===== src/rtl/ascii_add_pkg.sv =====
// Shared types and character constants for the ASCII decimal adder.
package ascii_add_pkg;

    typedef enum logic [2:0] {
        LOAD_A,
        LOAD_B,
        ADD,
        SEND,
        FAULT
    } state_t;

    localparam logic [7:0] ASCII_ZERO  = 8'h30;
    localparam logic [7:0] ASCII_NINE  = 8'h39;
    localparam logic [7:0] ASCII_FAULT = 8'h3F;

    typedef logic [3:0] bcd_t;

endpackage


===== src/rtl/bcd_digit_add.sv =====
// One BCD digit adder with decimal carry correction.
module bcd_digit_add
    import ascii_add_pkg::*;
(
    input  bcd_t a,
    input  bcd_t b,
    input  logic cin,
    output bcd_t sum,
    output logic cout
);

    logic [4:0] raw;

    assign raw  = {1'b0, a} + {1'b0, b} + {4'b0, cin};
    assign cout = (raw > 5'd9);
    assign sum  = cout ? (raw[3:0] + 4'd6) : raw[3:0];

endmodule


===== src/rtl/ascii_add_ctrl.sv =====
// Serial ASCII decimal adder: two ND-digit operands in, ND+1 digits out.
// Define ASCII_ADD_ZERO_SUPPRESS_EN to drop leading '0' characters on output.
module ascii_add_ctrl
    import ascii_add_pkg::*;
#(
    parameter int ND = 2
) (
    input  logic       CLK,
    input  logic       RST,
    input  logic [7:0] DIN,
    input  logic       DIN_VALID,
    output logic       DIN_READY,
    output logic [7:0] DOUT,
    output logic       DOUT_VALID,
    input  logic       DOUT_READY,
    output logic       BUSY,
    output logic       ERR
);

    localparam int CW = $clog2(ND + 1);

    state_t          state_q, state_d;
    logic [CW-1:0]   cnt_q, cnt_d;
    logic [CW-1:0]   lead_q, lz, sel, wi;
    bcd_t            a_dig [ND];
    bcd_t            b_dig [ND];
    bcd_t            r_dig [ND+1];
    logic            carry_q, err_q;
    logic            accept, take, din_ok, cin, cout;
    logic            add_last, send_last;
    bcd_t            din_bcd, sum;

    assign accept    = DIN_VALID && DIN_READY;
    assign take      = DOUT_VALID && DOUT_READY;
    assign din_ok    = (DIN >= ASCII_ZERO) && (DIN <= ASCII_NINE);
    assign din_bcd   = 4'(DIN - ASCII_ZERO);
    assign wi        = CW'(ND - 1) - cnt_q;
    assign sel       = CW'(ND) - cnt_q - lead_q;
    assign cin       = (cnt_q == '0) ? 1'b0 : carry_q;
    assign add_last  = (cnt_q == CW'(ND - 1));
    assign send_last = ((cnt_q + lead_q) == CW'(ND));
    assign ERR       = err_q;

    bcd_digit_add u_add (
        .a    (a_dig[cnt_q]),
        .b    (b_dig[cnt_q]),
        .cin  (cin),
        .sum  (sum),
        .cout (cout)
    );

`ifdef ASCII_ADD_ZERO_SUPPRESS_EN
    bcd_t full [ND+1];
    logic done;

    // Digit 0 is never counted, so at least one character is always sent.
    always_comb begin
        for (int i = 0; i < ND + 1; i++) full[i] = r_dig[i];
        full[ND-1] = sum;
        full[ND]   = {3'b0, cout};
        lz   = '0;
        done = 1'b0;
        for (int i = ND; i >= 1; i--) begin
            if (!done && full[i] == 4'd0) lz = lz + CW'(1);
            else done = 1'b1;
        end
    end
`else
    assign lz = '0;
`endif

    always_ff @(posedge CLK or posedge RST) begin
        if (RST) begin
            state_q <= LOAD_A;
            cnt_q   <= '0;
        end else begin
            state_q <= state_d;
            cnt_q   <= cnt_d;
        end
    end

    always_comb begin
        state_d    = state_q;
        cnt_d      = cnt_q;
        DIN_READY  = 1'b0;
        DOUT_VALID = 1'b0;
        DOUT       = 8'h00;
        BUSY       = !(state_q == LOAD_A && cnt_q == '0);
        unique case (state_q)
            LOAD_A, LOAD_B: begin
                DIN_READY = 1'b1;
                if (accept) begin
                    if (!din_ok) begin
                        state_d = FAULT;
                        cnt_d   = '0;
                    end else if (cnt_q == CW'(ND - 1)) begin
                        state_d = (state_q == LOAD_A) ? LOAD_B : ADD;
                        cnt_d   = '0;
                    end else begin
                        cnt_d = cnt_q + CW'(1);
                    end
                end
            end
            ADD: begin
                if (add_last) begin
                    state_d = SEND;
                    cnt_d   = '0;
                end else begin
                    cnt_d = cnt_q + CW'(1);
                end
            end
            SEND: begin
                DOUT_VALID = 1'b1;
                DOUT       = {4'h0, r_dig[sel]} + ASCII_ZERO;
                if (take) begin
                    if (send_last) begin
                        state_d = LOAD_A;
                        cnt_d   = '0;
                    end else begin
                        cnt_d = cnt_q + CW'(1);
                    end
                end
            end
            FAULT: begin
                DOUT_VALID = 1'b1;
                DOUT       = ASCII_FAULT;
                if (take) begin
                    state_d = LOAD_A;
                    cnt_d   = '0;
                end
            end
            default: begin
                state_d = LOAD_A;
                cnt_d   = '0;
            end
        endcase
    end

    always_ff @(posedge CLK or posedge RST) begin
        if (RST) begin
            for (int i = 0; i < ND; i++) begin
                a_dig[i] <= '0;
                b_dig[i] <= '0;
            end
            for (int i = 0; i < ND + 1; i++) r_dig[i] <= '0;
            carry_q <= 1'b0;
            lead_q  <= '0;
            err_q   <= 1'b0;
        end else begin
            err_q <= accept && !din_ok;
            if (accept && !din_ok) begin
                for (int i = 0; i < ND; i++) begin
                    a_dig[i] <= '0;
                    b_dig[i] <= '0;
                end
                for (int i = 0; i < ND + 1; i++) r_dig[i] <= '0;
            end else if (accept && state_q == LOAD_A) begin
                a_dig[wi] <= din_bcd;
            end else if (accept && state_q == LOAD_B) begin
                b_dig[wi] <= din_bcd;
            end
            if (state_q == ADD) begin
                r_dig[cnt_q] <= sum;
                carry_q      <= cout;
                if (add_last) begin
                    r_dig[ND] <= {3'b0, cout};
                    lead_q    <= lz;
                end
            end
        end
    end

endmodule


===== config.mk =====
export PLATFORM = asap7
export DESIGN_NAME = ascii_add_ctrl
export DESIGN_NICKNAME = d
export VERILOG_FILES = /design/src/rtl/ascii_add_pkg.sv /design/src/rtl/bcd_digit_add.sv /design/src/rtl/ascii_add_ctrl.sv
export SDC_FILE = /design/constraint.sdc
export NUM_CORES = 1
export LEC_CHECK = 0
export ABC_AREA = 0
export ABC_CLOCK_PERIOD_IN_PS = 880
export BUFFER_PORTS_ARGS = -buffer_cell BUFx2_ASAP7_75t_R
export CORE_MARGIN = 1.2
export CORE_UTILIZATION = 64
export CORNER = BC
export CTS_CLUSTER_SIZE = 10
export DETAILED_ROUTE_END_ITERATION = 8
export PLACE_DENSITY = 0.87
export REMOVE_ABC_BUFFERS = 1
export SYNTH_ARGS = -nofsm -noshare
export SYNTH_HDL_FRONTEND = slang
export SYNTH_SLANG_ARGS = --single-unit

===== constraint.sdc =====
# times in ps, capacitances in fF
create_clock -name CLK -period 880 [get_ports CLK]
set_clock_uncertainty 15 [all_clocks]
set_input_delay 88 -clock CLK [delete_from_list [all_inputs] [get_ports CLK]]
set_output_delay 88 -clock CLK [all_outputs]
set_load 1 [all_outputs]

==> flow_summary.ini, run 1 <==
[pwr]
p_per_area_nw_per_um2 = 3760
worst_ir_drop_vdd_mv = 0.838
static_leakage_power_nw = 20.1

[clock_tree]
clk_pin_slew_worst_paths_ps = 25
maximum_clock_path_buffer_count = 2
cts.repair_timing.setup_buffer_count = 0
cts_made_buffers = 5
post_cts.resized_instances = 0
cts_tree = built
htreeDepth = 2
cts.sink_count = 35
cts-root-buf = BUFx2_ASAP7_75t_R
cts-hold-fix-buffers = 0
worstSkewPairLatency_ps = 38

[die]
floorplan.initialDensity_pct = 67.7
overall_die_height_um = 9.73
dieArea_um2 = 94.7
row_count = 26
design.portCount = 24
die_w_um = 9.73
core-area_um2 = 50.8

[placement]
gpl.final_weighted_congestion = 0.579
placed_cells_incl_taps = 346
buffer_ports.inserted = 21
dpl-instance-area_um2 = 37.4
place_hpwl_um = 485

[worst_setup_path]
critical_path.n_buffers_inverters = 1
timing.setup.critical_path_class = register to register
timing.critical_path.fanout_max = 24
timing.critical_path.slowest_cell_delay_ps = 99
cp_data_required_time_ps = 890
worstSetupEndpointType = register
timing.critical_path.arrival_ps = 531
critical_path.startpoint_type = register
path_cells = INVx1 > AOI21x1 > FAx1 > MAJx2 > MAJx2 > AO22x1 > FAx1 > OAI21x1 > AND5x1 > AO21x1 > OA21x2
cpLargestDelayFamily = adder cells
worst_path_max_delay_cell = FAx1_ASAP7_75t_R

[synth]
synth_comb_area_leader = simple AND/OR/NAND/NOR gates
synthesis.area_um2 = 34.4
synthArstFlopShare_pct = 100
ys_seq_area_share_pct = 38.6
syn_avg_cell_area_um2 = 0.134
synth_compound_gate_area_share_pct = 21.1
synthesis.yosys.warnings = 1
netlist_instances = 256
synth_seq_cells = 35
xor_and_xnor_fraction_of_the_mapped_netlist_area_pct = 2.33
synth_cell_types = 39
synth-adder-area-share_pct = 2.54
post_synth_and_or_nand_nor_area_fraction_pct = 27.1
post_synth_main_area_contributors = DFFASRHQNx1_ASAP7_75t_R, AO21x1_ASAP7_75t_R, NAND2x1_ASAP7_75t_R
cell_accounting_for_the_most_synthesized_area = DFFASRHQNx1_ASAP7_75t_R
yosys_most_used_dff = DFFASRHQNx1_ASAP7_75t_R
yosys.area.top_type_share_pct = 38.6

[detailed_routing]
detailedRoute.firstIterationViolations = 37
routed-via-count = 2519
drt_drc_violations_left = 0
ant_nets = 0
via_per_inst = 7.12
finalWirelength_um = 640
drt_pre_antenna_iters = 4
route.detailed.wl_per_inst_um = 1.81

[cells_and_area]
multi_input_area_um2 = 18.3
final_nets = 316
instances_no_fill = 354
drive_gt1_share_pct = 26.2
ff_latch_area_um2 = 13.3
layout.cells.most_common_list = DFFASRHQNx1_ASAP7_75t_R, TIEHIx1_ASAP7_75t_R, AO21x1_ASAP7_75t_R, NAND2x1_ASAP7_75t_R, BUFx2_ASAP7_75t_R
insertedDiodeCount = 0
fill_cells = 266
finish.instance_area_um2 = 38.2
area_delta_synth_final_pct = 11.0

[sta]
timing.fmax_mhz = 1920
fin_crit_sh_pct = 59.2
grt_setup_unrepaired = false
setup_total_negative_slack_ps = 0
fin_crit_ps = 521
timing.final.hold_violations = 0
max-slew-margin-rel_pct = 34.3
worstMarginPinSlew_ps = 210
slew_viol_final = 0
setup_violations = 0

[grt]
grt.overflow.total = 0
via_count_of_the_first_global_routing_pass = 2290
grt_start_max_net_pins = 36
grt_first_pass_wirelength_um = 1050
groute.usage.overall_pct = 8.33

[outcome]
result_of_the_run = finished, final reports clean

[min_path]
hp-class = register to register

[flow_run]
max_cap_violations = 0
## Yosys cell counts (all sizes together) (2+ instances only)
cell type and number:
XOR2 2, MAJ 2, AND5 4, AO32 2, FA 3, OR3 9
OR4 7, AND4 12, OAI21 6, NOR2 11, OR2 2, AO21 27
BUF 18, OA211 12, AND2 12, NAND2 27, DFFASRHQN 35, AOI21 2
OAI22 4, AND3 15, XNOR2 3, OA21 11, INV 24
## sequential cells by signal, indices dropped and copies added (netlist names)
register / cells
state_q: 3
cnt_q: 2
b_dig: 8
ERR: 1
a_dig: 8
r_dig: 12
carry_q: 1
## worst register-to-register path: stages, from the launching register on
cell	delay (ps)
DFFASRHQNx1_ASAP7_75t_R	95
INVx1_ASAP7_75t_R	78
AOI21x1_ASAP7_75t_R	34
FAx1_ASAP7_75t_R	29
MAJx2_ASAP7_75t_R	30
MAJx2_ASAP7_75t_R	20
AO22x1_ASAP7_75t_R	22
FAx1_ASAP7_75t_R	99
OAI21x1_ASAP7_75t_R	21
AND5x1_ASAP7_75t_R	31
AO21x1_ASAP7_75t_R	16
OA21x2_ASAP7_75t_R	18
## report_power, final
part / internal [W] / total [W] / switching [W]
Sequential: 0.0000469 / 0.0000537 / 0.00000681
Clock: 0.0000186 / 0.0000389 / 0.0000203
Combinational: 0.0000246 / 0.0000510 / 0.0000264
Total: 0.0000901 / 0.000144 / 0.0000535
## per-stage QoR
step | util [%] | hold WS (ps) | total power (W) | setup slack (ps)
after CTS | 75.1 | 25.5 | 0.000144 | 361
after detailed placement | 73.6 | 25.2 | 0.000106 | 367
after global placement | 73.6 | 25.4 | 0.000105 | 376
final | 75.1 | 25.3 | 0.000144 | 359
after global routing | 75.1 | 26.2 | 0.000149 | 334
after floorplan | - | 24.0 | 0.0000951 | 406
## kinds of logic (layout without fill, tap and decap cells)
kind of cell | count (synthesis) | count (layout)
compound gates | 68 | 68
simple gates | 99 | 99
flops | 35 | 35
xor+xnor | 5 | 5
buf+inv | 42 | 53
fa+ha+maj | 5 | 5
other cells | 2 | 37
## area by class of cell
type / count / share of cell area, %
multi-input cells: 177 / 47.9
flip-flops and latches: 35 / 34.8
tie cells: 37 / 4.24
repair buffers: 21 / 4.01
well taps: 52 / 3.97
inverters: 24 / 3.06
clock buffers: 7 / 1.87
clock inverters: 1 / 0.229
## routing by layer
layer | track usage [%] | routed length [um] | vias up
M3 | 17.4 | 335 | 194
M5 | 2.04 | 16 | 0
M6 | 0 | 0 | 0
M4 | 2.39 | 69 | 25
M2 | 18.4 | 218 | 1358
M1 | - | - | 942
M7 | 0 | 0 | -
## final timing paths
path / from / end / slack, ps / cells past startpoint
worst min register to register: r_dig[4] / r_dig[4] / 25 / 1
min in group asynchronous: RST / state_q[1] / 85 / 2
worst max register to register: cnt_q[0] / r_dig[6] / 359 / 11
worst min-delay path: r_dig[4] / r_dig[4] / 25 / 1
max in group asynchronous: RST / r_dig[6] / 732 / 2
worst max-delay path: cnt_q[0] / r_dig[6] / 359 / 11
(Power assumes the default switching activity.)
==> run 2, diff against run 1 <==
ABC_AREA = 1   (was 0)
ABC_CLOCK_PERIOD_IN_PS = 440   (was 880)
CORE_UTILIZATION = 54   (was 64)
PLACE_DENSITY = 0.78   (was 0.87)
clock period = 440 ps   (was 880 ps; I/O delays follow)
==> flow_summary.ini, run 2 <==
[placement]
gpl.final_weighted_congestion = 0.560
place_hpwl_um = 488
buffer_ports.inserted = 21
place_ws_ps = 58.0

[cells_and_area]
area_delta_synth_final_pct = 13.8
regMostFlops = r_dig
fill_cells = 341
commonest_non_fill_non_tap_cell_in_the_layout = INVx1_ASAP7_75t_R
largest_register_ff_count = 12
reg.largest.list = r_dig: 12 flops, a_dig: 8 flops, b_dig: 8 flops
insertedDiodeCount = 0
layout.cells.most_common_list = INVx1_ASAP7_75t_R, AO21x1_ASAP7_75t_R, DFFASRHQNx1_ASAP7_75t_R, TIEHIx1_ASAP7_75t_R, BUFx2_ASAP7_75t_R
final_nets = 335
drive_gt1_share_pct = 17.8

[synth]
yosys_most_used_dff = DFFASRHQNx1_ASAP7_75t_R
synthesis.area_um2 = 33.7
synth.most_common_cell = INVx1_ASAP7_75t_R
ys_seq_area_share_pct = 39.3
synth_seq_cells = 35
netlist_instances = 267
cell_accounting_for_the_most_synthesized_area = DFFASRHQNx1_ASAP7_75t_R
synthesis.yosys.warnings = 1
synth_cell_types = 33
yosys.area.top_type_share_pct = 39.3
syn_avg_cell_area_um2 = 0.126
synth_commonest_cells = INVx1_ASAP7_75t_R, AO21x1_ASAP7_75t_R, DFFASRHQNx1_ASAP7_75t_R
post_synth_main_area_contributors = DFFASRHQNx1_ASAP7_75t_R, AO21x1_ASAP7_75t_R, INVx1_ASAP7_75t_R
synthArstFlopShare_pct = 100

[clock_tree]
post_cts.resized_instances = 0
cts.repair_timing.setup_buffer_count = 0
clk_pin_slew_worst_paths_ps = 24
cts_tree = built
htreeDepth = 2
maximum_clock_path_buffer_count = 2
worstSkewPairLatency_ps = 38
cts.sink_count = 35
cts-root-buf = BUFx2_ASAP7_75t_R
cts-hold-fix-buffers = 0
cts_made_buffers = 5

[detailed_routing]
drt_drc_violations_left = 0
via_per_inst = 6.42
route.detailed.wl_per_inst_um = 1.60
drt_pre_antenna_iters = 2
finalWirelength_um = 603
routed-via-count = 2420
ant_nets = 0
detailedRoute.firstIterationViolations = 50

[pwr]
p_per_area_nw_per_um2 = 10800
worst_ir_drop_vdd_mv = 2.40
internal_cell_power_w = 0.000232
reg_power_share_pct = 28.3
total_power_w = 0.000416
power_switching_w = 0.000184
clock_share_of_power_pct = 18.9
comb_power_share_pct = 52.8
static_leakage_power_nw = 19.3
swShare_pct = 44.1

[outcome]
result_of_the_run = finished, final reports clean

[sta]
postLayoutSetupSlackWorst_ps = 58.2
fin_crit_sh_pct = 86.8
grt_setup_unrepaired = false
fin_crit_ps = 382
setup_total_negative_slack_ps = 0
timing.final.hold_violations = 0
slew_viol_final = 0
worstMarginPinSlew_ps = 225
timing.fmax_mhz = 2620
max-slew-margin-rel_pct = 29.7
setup_violations = 0

[worst_setup_path]
timing.setup.critical_path_class = register to register
worstSetupEndpointType = register
worst_r2r_path_depth = 8
setup.worst_path.end = r_dig[9]
r2r-end = r_dig[9]
worst_path_max_delay_cell = FAx1_ASAP7_75t_R
timing.reg2reg.setup_slack_ps = 58
timing.critical_path.arrival_ps = 392
critical_path.startpoint_type = register
cp_data_required_time_ps = 450
path_cells = AND2x2 > NOR2x1 > FAx1 > FAx1 > AOI21x1 > OAI21x1 > XNOR2x1 > OAI21x1
crit-reg2reg-launch = cnt_q[0]
worstSetupStartpoint = cnt_q[0]
timing.critical_path.slowest_cell_delay_ps = 101
timing.critical_path.fanout_max = 15

[die]
floorplan.initialDensity_pct = 57.0
overall_die_height_um = 10.3
core-area_um2 = 59.2
die_w_um = 10.3
row_count = 28
design.portCount = 24
dieArea_um2 = 106

[grt]
grt.overflow.total = 0
via_count_of_the_first_global_routing_pass = 2160
grt_first_pass_wirelength_um = 1030
groute.usage.overall_pct = 7.31
grt_start_max_net_pins = 36

[min_path]
timing.hold.worst_path_depth = 4
hp-class = input pin to register

[flow_run]
max_cap_violations = 0
[run 2: power by group through the flow]
stage / Combinational [W] / Clock (W) / Sequential (W)
2_1_floorplan: 0.000181 / 0 / 0.000119
3_3_place_gp: 0.000218 / 0 / 0.000120
3_5_place_dp: 0.000220 / 0 / 0.000121
4_1_cts: 0.000220 / 0.0000793 / 0.000118
5_1_grt: 0.000231 / 0.0000832 / 0.000119
6_report: 0.000219 / 0.0000786 / 0.000118
[run 2: logic make-up (layout without fill, tap and decap cells)]
family	after synthesis	in the layout	synth area share [%]
flip-flops	35	35	39.3
other	2	37	0.259
XOR/XNOR	5	5	2.51
buffers and inverters	63	82	9.64
adder cells (fa/ha/maj)	3	3	1.82
AND/OR/NAND/NOR	84	84	23.3
AO/OA/AOI/OAI	75	75	23.1
[run 2: worst min-delay path by stage]
stage / endpoint / start / slack, ps
global placement: a_dig[7] / a_dig[7] / 24
CTS: a_dig[4] / DIN[0] / 13
finish: a_dig[4] / DIN[0] / 14
global route: a_dig[4] / DIN[0] / 12
detailed placement: a_dig[7] / a_dig[7] / 24
floorplan: a_dig[7] / a_dig[7] / 21
[run 2: routing by layer]
metal | up-vias | routed length [um] | GRT usage, %
M1 | 912 | - | -
M2 | 1348 | 230 | 16.8
M3 | 140 | 300 | 14.3
M4 | 20 | 55 | 2.31
M5 | 0 | 17 | 2.16
M6 | 0 | 0 | 0
M7 | - | 0 | 0
[run 2: worst max-delay path, delay by kind of cell, from the launching register on]
| kind | cells | cell delay, ps |
|---|---|---|
| xor+xnor | 1 | 26 |
| flops | 1 | 71 |
| simple gates | 2 | 57 |
| fa+ha+maj | 2 | 128 |
| compound gates | 3 | 70 |
[run 2: final cells by class]
type                            instances  area, um2  area share (%)
Clock buffer                            8      0.787            2.05
Inverter                               52       2.33            6.08
Multi-Input combinational cell        167       17.1            44.6
Sequential cell                        35       13.3            34.6
Tap cell                               56       1.63            4.25
Tie cell                               37       1.62            4.22
Timing Repair Buffer                   22       1.62            4.22
[run 2: stage by stage]
stage | cell area (um2) | hold WS [ps] | utilization (%) | std cells
global placement | 37.6 | 24.1 | 63.5 | 369
global route | 38.4 | 12.5 | 64.9 | 377
CTS | 38.4 | 13.3 | 64.9 | 377
finish | 38.4 | 14.0 | 64.9 | 377
detailed placement | 37.6 | 24.3 | 63.5 | 369
floorplan | 34.4 | 21.4 | - | 291
==> run 3, diff against run 2 <==
REMOVE_ABC_BUFFERS = unset   (was 1)
==> flow_summary.ini, run 3 (synthesis results as in run 2) <==
[clock_tree]
post_cts.resized_instances = 0
cts-hold-fix-buffers = 0
clk_pin_slew_worst_paths_ps = 25
cts.repair_timing.setup_buffer_count = 0
cts_tree = built
cts-root-buf = BUFx2_ASAP7_75t_R
worstSkewPairLatency_ps = 38
maximum_clock_path_buffer_count = 2
cts_made_buffers = 5
cts.sink_count = 35
htreeDepth = 2

[detailed_routing]
detailedRoute.firstIterationViolations = 58
route.detailed.wl_per_inst_um = 1.54
wl_m2_um = 215
drt_drc_violations_left = 0
m3_length_um = 299
ant_nets = 0
finalWirelength_um = 580
routed-via-count = 2324
drt_pre_antenna_iters = 3
via_per_inst = 6.16
wl_m4_um = 49

[pwr]
static_leakage_power_nw = 19.3
swShare_pct = 44.7
clock_share_of_power_pct = 18.5
p_per_area_nw_per_um2 = 10800
reg_power_share_pct = 28.5
comb_power_share_pct = 53.0
internal_cell_power_w = 0.000229
total_power_w = 0.000414
worst_ir_drop_vdd_mv = 2.21
power_switching_w = 0.000185

[flow_run]
max_cap_violations = 0

[sta]
max-slew-margin-rel_pct = 28.9
slew_viol_final = 0
timing.fmax_mhz = 2580
fin_crit_sh_pct = 88.0
setup_violations = 0
setup_total_negative_slack_ps = 0
timing.final.hold_violations = 0
grt_setup_unrepaired = false
worstMarginPinSlew_ps = 227
fin_crit_ps = 387

[min_path]
hp-class = input pin to register

[die]
dieArea_um2 = 106
overall_die_height_um = 10.3
core-area_um2 = 59.2
design.portCount = 24
die_w_um = 10.3
row_count = 28
floorplan.initialDensity_pct = 57.0

[grt]
groute.usage.overall_pct = 7.08
via_count_of_the_first_global_routing_pass = 2268
grt_first_pass_wirelength_um = 996
grt.overflow.total = 0
grt_start_max_net_pins = 36

[cells_and_area]
area_delta_synth_final_pct = 13.7
layout.cells.most_common_list = INVx1_ASAP7_75t_R, AO21x1_ASAP7_75t_R, DFFASRHQNx1_ASAP7_75t_R, TIEHIx1_ASAP7_75t_R, BUFx2_ASAP7_75t_R
largest_register_ff_count = 12
fill_cells = 338
ff_latch_area_um2 = 13.3
drive_gt1_share_pct = 17.8
finish.instance_area_um2 = 38.4
insertedDiodeCount = 0
commonest_non_fill_non_tap_cell_in_the_layout = INVx1_ASAP7_75t_R
regMostFlops = r_dig
multi_input_area_um2 = 17.1
reg.largest.list = r_dig: 12 flops, a_dig: 8 flops, b_dig: 8 flops
final_nets = 335

[worst_setup_path]
critical_path.n_buffers_inverters = 0
cpLargestDelayFamily = adder cells
worstSetupEndpointType = register
path_cells = AND2x2 > NOR2x1 > FAx1 > FAx1 > AOI21x1 > OAI21x1 > XNOR2x1 > OAI21x1
worst_path_max_delay_cell = FAx1_ASAP7_75t_R
timing.setup.critical_path_class = register to register
timing.critical_path.slowest_cell_delay_ps = 103
cp_data_required_time_ps = 450
timing.critical_path.arrival_ps = 397
timing.critical_path.fanout_max = 15
critical_path.startpoint_type = register

[placement]
buffer_ports.inserted = 21
place_hpwl_um = 471
dpl-instance-area_um2 = 37.6
gpl.final_weighted_congestion = 0.566

[outcome]
result_of_the_run = finished, final reports clean
==> run 3: cell types whose count changed in the layout (fill, tap and decap cells not counted), sizes merged <==
| cell | previous run | this run |
|---|---|---|
| BUF | 30 | 29 |
| INV | 52 | 53 |
==> run 3: per-layer routing <==
| metal | vias to the layer above | track usage [%] | part of all wire [%] |
|---|---|---|---|
| M1 | 911 | - | - |
| M2 | 1287 | 15.2 | 37 |
| M3 | 108 | 14.8 | 52 |
| M4 | 18 | 2.34 | 8.4 |
| M5 | 0 | 1.89 | 2.6 |
| M6 | 0 | 0 | 0 |
| M7 | - | 0 | 0 |
==> run 3: worst paths after layout <==
check / from / endpoint / slack [ps] / cells past startpoint
setup / recovery: cnt_q[0] / r_dig[5] / 53 / 8
min in group asynchronous: RST / ERR / 39 / 2
hold reg to reg: a_dig[7] / a_dig[7] / 25 / 1
hold / removal: DIN[0] / a_dig[4] / 14 / 4
setup reg to reg: cnt_q[0] / r_dig[5] / 53 / 8
max in group asynchronous: RST / b_dig[1] / 329 / 2
==> run 3: cell type report <==
class / count / area share [%]
Clock buffer: 7 / 1.75
Clock inverter: 1 / 0.228
Inverter: 52 / 6.08
Multi-Input combinational cell: 167 / 44.7
Sequential cell: 35 / 34.6
Tap cell: 56 / 4.26
Tie cell: 37 / 4.22
Timing Repair Buffer: 22 / 4.22
==> run 3: worst reg2reg max path, stage delays in order (launching register included) <==
cell	delay (ps)
DFFASRHQNx1_ASAP7_75t_R	71
AND2x2_ASAP7_75t_R	41
NOR2x1_ASAP7_75t_R	17
FAx1_ASAP7_75t_R	27
FAx1_ASAP7_75t_R	103
AOI21x1_ASAP7_75t_R	38
OAI21x1_ASAP7_75t_R	21
XNOR2x1_ASAP7_75t_R	27
OAI21x1_ASAP7_75t_R	14
==> run 3: stage by stage <==
step | utilization, % | std cells | setup WS, ps | hold WS, ps
final | 64.8 | 377 | 52.6 | 14.3
after global routing | 64.8 | 377 | 38.0 | 12.1
after CTS | 64.8 | 377 | 50.3 | 13.6
after detailed placement | 63.5 | 369 | 55.3 | 24.1
after global placement | 63.5 | 369 | 66.7 | 24.0
after floorplan | - | 302 | 87.7 | 21.4
==> run 3: power by group through the flow <==
stage          combinational [W]  clock [W]  sequential (W)
5_1_grt                 0.000230  0.0000811        0.000119
3_5_place_dp            0.000220          0        0.000121
2_1_floorplan           0.000191          0        0.000118
6_report                0.000219  0.0000764        0.000118
3_3_place_gp            0.000217          0        0.000120
4_1_cts                 0.000220  0.0000771        0.000118
